[src/rtl/cpu_defs.sv]
// Definitions shared by the fetch stage and the hazard unit: the reset PC, the
// NOP encoding, and the redirect-select codes with their priority rule.
package cpu_defs;

    localparam logic [31:0] NOP_WORD = 32'h0000_0000;  // sll $0,$0,0
    localparam logic [31:0] RESET_PC = 32'h0000_0000;

    typedef enum logic [1:0] {
        SEL_SEQ    = 2'd0,
        SEL_JUMP   = 2'd1,
        SEL_BRANCH = 2'd2,
        SEL_JR     = 2'd3
    } redirect_sel_e;

    // jr beats a taken branch, which beats j/jal.
    function automatic redirect_sel_e redirect_select(input logic jr,
                                                      input logic branch_taken,
                                                      input logic jump);
        redirect_sel_e sel;
        sel = SEL_SEQ;
        if (jr)                sel = SEL_JR;
        else if (branch_taken) sel = SEL_BRANCH;
        else if (jump)         sel = SEL_JUMP;
        return sel;
    endfunction

endpackage

[src/rtl/if_id_reg.sv]
// IF/ID pipeline register: holds on stall, loads a bubble on flush, otherwise
// captures the fetched word and its PC+4 as a valid instruction.
module if_id_reg #(
    parameter logic [31:0] NOP_WORD = 32'h0000_0000
) (
    input  logic        clk,
    input  logic        rst,
    input  logic        write_en_i,
    input  logic        flush_i,
    input  logic [31:0] instr_i,
    input  logic [31:0] pc_plus4_i,
    output logic [31:0] instr_o,
    output logic [31:0] pc_plus4_o,
    output logic        valid_o
);

    logic [31:0] instr_q, instr_d;
    logic [31:0] pc_plus4_q, pc_plus4_d;
    logic        valid_q, valid_d;

    // Stall takes precedence over flush so a held redirect is not lost.
    always_comb begin
        instr_d    = instr_q;
        pc_plus4_d = pc_plus4_q;
        valid_d    = valid_q;
        if (write_en_i) begin
            if (flush_i) begin
                instr_d    = NOP_WORD;
                pc_plus4_d = 32'h0000_0000;
                valid_d    = 1'b0;
            end else begin
                instr_d    = instr_i;
                pc_plus4_d = pc_plus4_i;
                valid_d    = 1'b1;
            end
        end
    end

    always_ff @(posedge clk) begin
        if (rst) begin
            instr_q    <= NOP_WORD;
            pc_plus4_q <= 32'h0000_0000;
            valid_q    <= 1'b0;
        end else begin
            instr_q    <= instr_d;
            pc_plus4_q <= pc_plus4_d;
            valid_q    <= valid_d;
        end
    end

    assign instr_o    = instr_q;
    assign pc_plus4_o = pc_plus4_q;
    assign valid_o    = valid_q;

endmodule

[src/rtl/fetch_stage.sv]
// Instruction-fetch stage: PC register, next-PC selection (seq/jump/branch/jr),
// and the IF/ID register with stall and flush.
module fetch_stage #(
    parameter logic [31:0] RESET_PC = cpu_defs::RESET_PC,
    parameter logic [31:0] NOP_WORD = cpu_defs::NOP_WORD
) (
    input  logic        clk,
    input  logic        rst,
    input  logic        PCWrite,
    input  logic        IFIDWrite,
    input  logic        branch_taken,
    input  logic [31:0] branch_target,
    input  logic        jump,
    input  logic [31:0] jump_target,
    input  logic        jr,
    input  logic [31:0] jr_target,
    output logic [31:0] imem_addr,
    input  logic [31:0] imem_data,
    output logic [31:0] PC_out,
    output logic [31:0] IF_ID_instruction,
    output logic [31:0] IF_ID_PC_plus4,
    output logic        IF_ID_valid,
    output logic [31:0] fetch_count
);

    import cpu_defs::*;

    logic [31:0]   pc_q, pc_d;
    logic [31:0]   count_q, count_d;
    logic [31:0]   pc_plus4;
    logic [31:0]   target_raw;
    logic [31:0]   next_pc;
    redirect_sel_e sel;
    logic          redirect;
    logic          flush;

    assign pc_plus4 = pc_q + 32'd4;

    always_comb begin
        sel        = redirect_select(jr, branch_taken, jump);
        redirect   = (sel != SEL_SEQ);
        target_raw = pc_plus4;
        case (sel)
            SEL_JR:     target_raw = jr_target;
            SEL_BRANCH: target_raw = branch_target;
            SEL_JUMP:   target_raw = jump_target;
            default:    target_raw = pc_plus4;
        endcase
        next_pc = redirect ? (target_raw & ~32'h3) : pc_plus4;
    end

    // A redirect only takes effect (and flushes) on a cycle the PC may advance.
    assign flush   = redirect & PCWrite;
    assign pc_d    = PCWrite ? next_pc : pc_q;
    assign count_d = (IFIDWrite && !flush) ? count_q + 32'd1 : count_q;

    always_ff @(posedge clk) begin
        if (rst) begin
            pc_q    <= RESET_PC;
            count_q <= 32'h0000_0000;
        end else begin
            pc_q    <= pc_d;
            count_q <= count_d;
        end
    end

    if_id_reg #(
        .NOP_WORD (NOP_WORD)
    ) u_if_id (
        .clk        (clk),
        .rst        (rst),
        .write_en_i (IFIDWrite),
        .flush_i    (flush),
        .instr_i    (imem_data),
        .pc_plus4_i (pc_plus4),
        .instr_o    (IF_ID_instruction),
        .pc_plus4_o (IF_ID_PC_plus4),
        .valid_o    (IF_ID_valid)
    );

    assign PC_out      = pc_q;
    assign imem_addr   = pc_q;
    assign fetch_count = count_q;

endmodule

[config.mk]
export PLATFORM = asap7
export DESIGN_NAME = fetch_stage
export DESIGN_NICKNAME = d
export VERILOG_FILES = /design/src/rtl/cpu_defs.sv /design/src/rtl/if_id_reg.sv /design/src/rtl/fetch_stage.sv
export SDC_FILE = /design/constraint.sdc
export NUM_CORES = 1
export LEC_CHECK = 0
export BUFFER_PORTS_ARGS = -buffer_cell BUFx2_ASAP7_75t_R
export CAP_MARGIN = 20
export CORE_ASPECT_RATIO = 0.6
export CORE_UTILIZATION = 52
export CORNER = WC
export DETAILED_ROUTE_END_ITERATION = 12
export GPL_TIMING_DRIVEN = 0
export MAX_ROUTING_LAYER = M5
export PLACE_DENSITY = 0.9
export SETUP_SLACK_MARGIN = 2.0
export SYNTH_ARGS = -nofsm -noshare
export SYNTH_HDL_FRONTEND = slang
export SYNTH_SLANG_ARGS = --single-unit
[constraint.sdc]
# times in ps, capacitances in fF
create_clock -name clk -period 570 [get_ports clk]
set_input_delay 0 -clock clk [delete_from_list [all_inputs] [get_ports clk]]
set_output_delay 0 -clock clk [all_outputs]
set_load 0.5 [all_outputs]
; After elaboration in Yosys (flattened, before gate mapping)
; Cells that the tools add are included.
[totals]
register_bits = 129
out_inout_bits = 161
inputBits = 135
wordCells = 22
[op_classes]
add_sub_neg = 2
mux = 8
eq_ne = 3
bitwise = 1
reduce_logical = 3
[op_table]
columns = op, count
row1 = $mux W32, 3
row2 = $pmux W32 S3, 1
row3 = $add A32 B1 Y32 const B, 1
row4 = $add A32 B3 Y32 const B, 1
row5 = $eq A2 B2 Y1 const B, 2
row6 = $mux W2, 2
row7 = $eq A2 B1 Y1 const B, 1
row8 = $mux W1, 2
row9 = $reduce_bool A2 Y1, 1
row10 = $and A1 B1 Y1, 1
row11 = $logic_and A1 B1 Y1, 1
row12 = $logic_not A1 Y1, 1

; Depth between registers and ports, before layout
; Gate-level depths: netlist (run 1).
[depth]
ltp_word = 7
ltp_mapped = 8

; Cells and area by module
; From an unflattened synthesis (run 1), not the netlist that was laid out.
[unflattened]
hier_cells = 970
hier_area_um2 = 112.791
[modules_own_cells]
columns = module, area_per_inst_um2, n_inst, seq_area_each_um2, cells_per_inst
row1 = fetch_stage, 65.872, 1, 18.079, 545
row2 = if_id_reg, 46.918, 1, 18.954, 425

; Worst setup path before layout (run 1)
; Ideal clock, no wire load.
[synth_timing]
path_type = flip-flop to flip-flop
startpoint = register pc_q[6], in the netlist PC_out[6]
endpoint = register u_if_id.pc_plus4_q[15], in the netlist u_if_id.pc_plus4_o[15]
t_required_ps = 542.4
arrival_ps = 456.6
stages_incl_launch_ff = 9
path_slack_ps = 85.8
cell_sequence = DFFHQNx1 -> OR5x1 -> BUFx6f -> OR3x2 -> BUFx6f -> OR3x1 -> NAND2x1 -> AO32x1 -> BUFx2
[synth_via]
elab_chain_cells = 2
[synth_lines]
columns = element, line
row1 = from (decl), fetch_stage.sv:28  ; logic [31:0] pc_q, pc_d;
row2 = from (signal assigned), fetch_stage.sv:62  ; pc_q <= pc_d;
row3 = $add A32 B3 Y32, fetch_stage.sv:37  ; assign pc_plus4 = pc_q + 32'd4;
row4 = $mux W32, if_id_reg.sv:27  ; if (flush_i) begin
row5 = to (signal assigned), if_id_reg.sv:46  ; pc_plus4_q <= pc_plus4_d;
row6 = to (decl), if_id_reg.sv:18  ; logic [31:0] pc_plus4_q, pc_plus4_d;
; Every way passes these cells.
; A chain may end at the register's enable or synchronous reset.

; Worst setup path in the final report (run 1)
[layout_timing]
startpoint = register pc_q[6], in the netlist PC_out[6]
endpoint = register pc_q[25], in the netlist PC_out[25]
[layout_via]
elab_chain_cells = 3
[layout_lines]
columns = element, line
row1 = $add A32 B3 Y32 *, fetch_stage.sv:37
row2 = $pmux W32 S3, fetch_stage.sv:43  ; case (sel)
row3 = $mux W32 *, fetch_stage.sv:49  ; next_pc = redirect ? (target_raw & ~32'h3) : pc_plus4;
; Mark *: on every way between the ends. The rest lies on a longest branch, timed or not.

==> out/qor.yml, run 1 <==
status: "completed"
die_h_um: 12.9
synth_compound_area_frac: 0.260
clock_path_buffers: 2
min_period_over_period: 0.957
finalSetupViolations: 0
switchingPower_uw: 140
diodes: 0
synthXorXnorAreaFrac: 0.0373
die_area_um2: 261
drive_gt1_frac: 0.599
firstDrtPassIters: 4
grt_pass1_vias: 9884
initial_core_util: 0.528
holdPathStages: 5
fin_area_um2: 147
grt_pass1_wl_mm: 5.02
antenna_left: 0
ios: 296
clock_sinks: 125
finalCriticalPeriod_ps: 546
cp.arrival_ps: 647
synthArstFlopShare: 0
syn_inst: 832
p_clk_frac: 0.434
synth_area_per_cell_um2: 0.124
synthAdderAreaFrac: 0
cp-end-kind: "register"
grt_max_degree: 17
path_max_fanout: 10
avgViaCountPerCell: 7.31
finalPower_uw: 592
p_comb_frac: 0.191
crit_type: "register to register"
place.gp.congestion: 0.663
clock_skew_ps: 7.91
yosysWarningCount: 1
fp.dieW_um: 20.2
p_sw_frac: 0.236
core_um2: 196
place_area_um2: 126
drtIter0Drc: 243
cts_setup_buffers: 0
cts_root_buf: "BUFx4"
cts_buffers: 17
hold_buffers: 202
netlist_area_um2: 104
yosys.area_share.simple: 0.214
cts_tree: "built"
post-route-drc-count: 0
wl_mm: 3.35
vdd_ir_drop_max_mv: 2.36
ys.flop_type: "DFFHQNx1"
grt_overflow: 0
worst_slew_pin_slew_ps: 152
max_freq_ghz: 1.83
finalHoldViolCount: 0
hold_path_class: "input pin to register"
synth-seq-area-share: 0.352
io_buffer_count: 279
p_int_uw: 450
cts_resized: 0
reg2reg_depth: 9
cp.required_ps: 671
area.growth.synth_to_final_pct: 42.4
rsz0062_at_grt: "no"
hpwl_mm: 2.34
synth_comb_area_leader: "compound AO/OA/AOI/OAI gates"
power_density_mw_per_mm2: 4020
pwr-share-seq: 0.375
drv_slew: 0
p_leak_uw: 2.02
synthDistinctLibCells: 41
slew_headroom: 0.526
cts_max_level: 4
startpoint_type: "register"
clkLatencyLatePin_ps: 124
fin_tns_setup_ps: 0
vias: 10456
grt.total_usage: 0.200
drv_cap: 0
wl_per_cell_um: 2.34
synth-seq-cells: 125
row_count: 40
fin_nets: 1473
path_clk_slew_ps: 22
area by class of cell:
cell class,instances,area [um^2]
Tie cell,6,0.262
Tap cell,80,2.33
Multi-Input combinational cell,461,52.9
Clock inverter,4,0.321
Inverter,134,5.86
Clock buffer,28,5.88
Sequential cell,125,36.5
Buffer,111,8.30
Timing Repair Buffer,482,35.1
Fill cell,887,48.5
power by group through the flow:
stage	clock (uW)	sequential, uW	combinational, uW
2_1_floorplan	0	227	55.3
3_3_place_gp	0	228	87.8
3_5_place_dp	0	228	88.8
4_1_cts	256	222	110
5_1_grt	265	222	117
6_report	257	222	113
path summary, 6_finish.rpt:
path,start,endpoint,slack [ps]
max,PC_out[6],PC_out[25],24
min,jr_target[18],PC_out[18],7
max reg2reg,PC_out[6],PC_out[25],24
min reg2reg,u_if_id.pc_plus4_o[10],u_if_id.pc_plus4_o[10],78
sequential cells by signal, indices dropped and copies added (netlist names):
register	flops
fetch_count	32
u_if_id.instr_o	32
PC_out	30
u_if_id.pc_plus4_o	30
u_if_id.valid_o	1
metal layers:
metal	wire, um	track usage	part of all wire	vias to the layer above
M1	-	-	-	3849
M2	1110	0.333	0.33	5320
M3	1520	0.301	0.46	1060
M4	546	0.0709	0.16	227
M5	169	0.0480	0.050	0
M6	0	-	0	0
M7	0	-	0	-
critical path, cell delays in order, from the launching register on:
cell	delay, ps
DFFHQNx1	103
OR5x1	85
BUFx6f	37
OR3x2	73
BUFx6f	44
OR3x1	57
NAND2x1	27
AO32x1	42
BUFx2	28
BUFx2	25
per-stage QoR:
step | util | setup slack, ps | hold WS [ps] | instances
final | 0.752 | 24.3 | 7.22 | 1431
after global routing | 0.752 | 17.3 | -0.410 | 1431
after CTS | 0.752 | 38.0 | 0.634 | 1430
after detailed placement | 0.645 | 61.9 | 49.2 | 1196
after global placement | 0.645 | 62.1 | 48.2 | 1196
after floorplan | - | 85.8 | 17.2 | 837
Yosys cell counts, types with 9 or more instances:
master,number,share of area
INVx1,134,0.057
DFFHQNx1,125,0.35
BUFx2,105,0.074
AND2x2,69,0.058
OR3x1,50,0.042
AO22x1,34,0.043
OA21x2,26,0.026
OR4x1,25,0.025
AND3x1,24,0.020
XNOR2x2,23,0.036
AO21x1,21,0.018
AO222x2,21,0.035
AO32x1,21,0.024
OAI21x1,18,0.020
OR2x2,18,0.015
NOR2x1,14,0.012
NAND2x1,12,0.010
AO221x1,9,0.013
AOI221x1,9,0.018
OR5x1,9,0.010
placed cells by master, fill, tap and decap left out, types with 9 or more instances in the layout:
master and instances:
BUFx10 20, NAND2x1 12, DFFHQNx1 125, BUFx2 589
OR3x1 50, XNOR2x2 23, NOR2x1 14, AO22x1 34
OAI21x1 18, AO32x1 21, AO221x1 9, INVx1 134
OR4x1 25, AO222x2 21, OA21x2 26, OR5x1 9
AOI221x1 9, AND2x2 69, OR2x2 18, AND3x1 24
AO21x1 21
kinds of logic (layout without fill, tap and decap cells):
logic type,count (synthesis),count (layout)
other,1,6
AOI/OAI and AO/OA,199,199
and+or+nand+nor,238,238
xor gates and xnor gates,24,24
buffers and inverters,245,759
DFF,125,125
No activity file was read; power rests on OpenSTA's default activity.
==> run 2, diff against run 1 <==
Settings changed: CORE_UTILIZATION 52 to 50, PLACE_DENSITY 0.9 to 0.87.
==> run 2 against run 1 <==
  * Largest power group unchanged
  * Total power decreased by 4.1%
  * Clock skew increased by 0.051 ps
  * Highest routed layer unchanged
  * Register-to-register slack improved by 3 ps
  * Sequential power about the same
  * Combinational power about the same
  * Global-route usage decreased by 1.3 points
  * Cell count decreased by 0.14%
==> out/qor.yml, run 2 (same netlist as run 1, synthesis figures left out) <==
cts_tree: "built"
worst_slew_pin_slew_ps: 143
avgViaCountPerCell: 7.22
place.gp.congestion: 0.725
clock_skew_ps: 7.96
clock_path_buffers: 2
drtIter0Drc: 245
dpl_worst_slack_ps: 62.2
antenna_left: 0
power_density_mw_per_mm2: 3870
timing.hold.ws_ps: 7.09
hp-start: "jump_target[18]"
hpwl_mm: 2.39
cts_max_level: 4
min_period_over_period: 0.953
grt_pass1_vias: 9817
firstDrtPassIters: 5
crit_chain: "OR5x1, BUFx6f, OR3x2, BUFx6f, OR3x1, NAND2x1, AO32x1, BUFx2, BUFx2"
io_buffer_count: 279
most-common-layout-cells: "BUFx2, INVx1, DFFHQNx1"
drive_gt1_frac: 0.598
cts_resized: 0
holdPathStages: 5
ios: 296
post-route-drc-count: 0
r2r_setup_slack_ps: 27
cp.arrival_ps: 644
fp.dieW_um: 20.6
hold_buffers: 202
clkLatencyLatePin_ps: 122
finalCriticalPeriod_ps: 543
finalPower_uw: 568
path_clk_slew_ps: 21
grt_overflow: 0
p_sw_frac: 0.236
p_clk_frac: 0.411
row_count: 40
grt.total_usage: 0.188
drv_cap: 0
slew_headroom: 0.553
max_freq_ghz: 1.84
cp.required_ps: 671
vdd_ir_drop_max_mv: 2.53
cts_buffers: 17
fin_tns_setup_ps: 0
slowest_delay_ps: 101
finalSetupViolations: 0
grt_pass1_wl_mm: 4.97
layout_commonest_cell: "BUFx2"
post-place-cells: 1196
cts_root_buf: "BUFx4"
wl_mm: 3.28
cp_slowest_cell: "DFFHQNx1"
pwr-share-seq: 0.391
status: "completed"
p_int_uw: 432
r2r_end: "PC_out[25]"
fillCellCount: 979
fin_nets: 1473
path_max_fanout: 10
stdcell_count: 1429
p_comb_frac: 0.198
core_um2: 200
min_to: "PC_out[18]"
cts_setup_buffers: 0
vias: 10315
finalHoldViolCount: 0
die_h_um: 13.1
reg2reg_depth: 9
crit_type: "register to register"
startpoint_type: "register"
switchingPower_uw: 134
diodes: 0
setup_slack_ps: 27.0
die_area_um2: 271
wl_per_cell_um: 2.30
hold_path_class: "input pin to register"
clock_sinks: 125
p_leak_uw: 2.00
drv_slew: 0
cp-end-kind: "register"
rsz0062_at_grt: "no"
timing.rr.start: "PC_out[5]"
grt_max_degree: 17
area.growth.synth_to_final_pct: 41.7
initial_core_util: 0.518
-- run 2: how the worst max path moves through the flow --
| stage | start | to | slack (ps) | depth (start not counted) |
|---|---|---|---|---|
| 2_1_floorplan | PC_out[6] | u_if_id.pc_plus4_o[15] | 86 | 8 |
| 4_1_cts | PC_out[6] | PC_out[25] | 36 | 9 |
| 3_3_place_gp | PC_out[6] | PC_out[25] | 63 | 8 |
| 5_1_grt | PC_out[5] | PC_out[25] | 20 | 9 |
| 3_5_place_dp | PC_out[5] | PC_out[25] | 62 | 8 |
| 6_report | PC_out[5] | PC_out[25] | 27 | 9 |
-- run 2: worst max-delay path: cells and delay by family, from the launching register on --
kind / cells / cell delay, ps
flops: 1 / 101
compound gates: 1 / 41
buf+inv: 4 / 131
simple gates: 4 / 246
-- run 2: final cells by class --
type                    instances  area [um^2]  area share
multi-input cells             461         52.9       0.360
flip-flops and latches        125         36.5       0.248
repair buffers                482         35.1       0.239
plain buffers                 111         8.30      0.0565
inverters                     134         5.86      0.0399
clock buffers                  28         5.38      0.0367
well taps                      80         2.33      0.0159
tie cells                       6        0.262     0.00179
clock inverters                 2        0.146    0.000993
-- run 2: power groups by stage --
stage                     registers [uW]  clock network (uW)  logic (uW)
after floorplan                      227                   0        55.3
after global placement               228                   0        87.9
after detailed placement             228                   0        88.7
after CTS                            222                 233         110
after global routing                 222                 241         117
final                                222                 233         112
-- run 2: routing by layer --
metal	vias to the layer above	part of all wire	wire, um	GRT usage
M2	5218	0.35	1140	0.327
M1	3847	-	-	-
M3	1033	0.45	1470	0.271
M5	0	0.047	153	0.0471
M4	217	0.16	518	0.0615
M7	-	0	0	-
M6	0	0	0	-
-- run 2: per-stage QoR --
step / area, um^2 / util
finish: 147 / 0.734
global route: 147 / 0.734
CTS: 147 / 0.733
detailed placement: 126 / 0.632
global placement: 126 / 0.632
floorplan: 104 / -
==> run 3, diff against run 2 <==
Settings changed: CTS_BUF_LIST set to BUFx16f_ASAP7_75t_R.
==> run 3 against run 2 <==
  * Sequential share of layout area grew 1.8 points
  * Critical path depth shrank 1
  * Routed wire length fell by 7.9%
  * Setup slack better by 27 ps
  * Sequential power barely moved
  * Critical endpoint unchanged
  * Largest cell class unchanged
  * Highest routed layer unchanged
==> out/qor.yml, run 3 (same netlist as run 1, synthesis figures left out) <==
hpwl_mm: 2.39
finalPower_uw: 591
drtIter0Drc: 223
avgViaCountPerCell: 7.32
place.gp.congestion: 0.725
p_int_uw: 450
fin_nets: 1321
grt.total_usage: 0.172
drv_slew: 0
power_density_mw_per_mm2: 4320
finalHoldViolCount: 0
slowest_delay_ps: 99
most-common-layout-cells: "BUFx2, INVx1, DFFHQNx1"
max_freq_ghz: 1.94
vias: 9344
cp.arrival_ps: 575
fin_tns_setup_ps: 0
cp-end-kind: "register"
grt_pass1_vias: 8752
cts_max_level: 4
diodes: 0
clkLatencyLatePin_ps: 82
area.growth.synth_to_final_pct: 32.2
drv_cap: 0
wl_mm: 3.02
finalCriticalPeriod_ps: 516
p_leak_uw: 1.85
path_clk_slew_ps: 15
die_h_um: 13.1
status: "completed"
grt_max_degree: 17
p_sw_frac: 0.236
path_max_fanout: 10
p_comb_frac: 0.160
r2r_setup_slack_ps: 54
cp_slowest_cell: "DFFHQNx1"
finalSetupViolations: 0
switchingPower_uw: 140
cts_tree: "built"
vdd_ir_drop_max_mv: 2.78
setup_slack_ps: 54.3
hold_path_class: "input pin to register"
drive_gt1_frac: 0.544
wl_per_cell_um: 2.37
die_area_um2: 271
fin_area_um2: 137
cts_setup_buffers: 0
worst_slew_pin_slew_ps: 143
clock_skew_ps: 9.14
fp.dieW_um: 20.6
startpoint_type: "register"
fillCellCount: 1050
min_period_over_period: 0.905
io_buffer_count: 279
post-route-drc-count: 0
initial_core_util: 0.518
crit_type: "register to register"
cp.required_ps: 629
antenna_left: 0
cts_resized: 0
timing.hold.ws_ps: 3.16
clock_path_buffers: 2
dpl_worst_slack_ps: 62.2
pwr-share-seq: 0.378
grt_pass1_wl_mm: 4.53
path_common_cell: "BUFx6f"
rsz0062_at_grt: "no"
row_count: 40
clock_sinks: 125
cts_buffers: 17
firstDrtPassIters: 4
crit_chain: "OR5x1, BUFx6f, OR3x2, BUFx6f, OR3x1, NAND2x1, AO32x1, BUFx2"
p_clk_frac: 0.462
layout_commonest_cell: "BUFx2"
cts_root_buf: "BUFx16f"
place_area_um2: 126
ios: 296
grt_overflow: 0
slew_headroom: 0.553
core_um2: 200
## run 3: timing repair
item | CTS | global route
endpoints found under the hold margin | 40 | 1
hold buffers | 50 | 1
endpoints found under the setup margin | 0 | 0
## run 3: cell type report
cell class	count	area, um^2	area share
Tap cell	80	2.33	0.0170
Clock inverter	11	0.612	0.00447
Sequential cell	125	36.5	0.266
Buffer	111	8.30	0.0606
Tie cell	6	0.262	0.00192
Inverter	134	5.86	0.0428
Clock buffer	19	6.09	0.0445
Multi-Input combinational cell	461	52.9	0.386
Timing Repair Buffer	330	24.1	0.176
## run 3: per-stage QoR
| step | cells | util |
|---|---|---|
| after detailed placement | 1196 | 0.632 |
| after global routing | 1277 | 0.684 |
| after floorplan | 837 | - |
| after CTS | 1276 | 0.684 |
| after global placement | 1196 | 0.632 |
| final | 1277 | 0.684 |
## run 3: power by group through the flow
stage	clock, uW	combinational (uW)	sequential, uW
5_1_grt	283	98.7	224
3_3_place_gp	0	87.9	228
4_1_cts	275	94.0	223
2_1_floorplan	0	55.3	227
6_report	273	94.6	223
3_5_place_dp	0	88.7	228
## run 3: final timing paths
path,from,end,cells past startpoint
worst max-delay path,PC_out[5],PC_out[25],8
worst max register to register,PC_out[5],PC_out[25],8
worst min register to register,u_if_id.pc_plus4_o[10],u_if_id.pc_plus4_o[10],1
worst min-delay path,imem_data[1],u_if_id.instr_o[1],4
## run 3: routing by layer
metal / vias to the layer above / global-route usage / routed length, um
M7: - / - / 0
M6: 0 / - / 0
M5: 0 / 0.0507 / 167
M4: 208 / 0.0599 / 482
M3: 905 / 0.229 / 1250
M2: 4688 / 0.314 / 1120
M1: 3543 / - / -
## run 3: worst max-delay path: cells and delay by family, from the launching register on
family / cells / cell delay, ps
compound gates: 1 / 40
buf+inv: 3 / 107
flops: 1 / 99
simple gates: 4 / 243
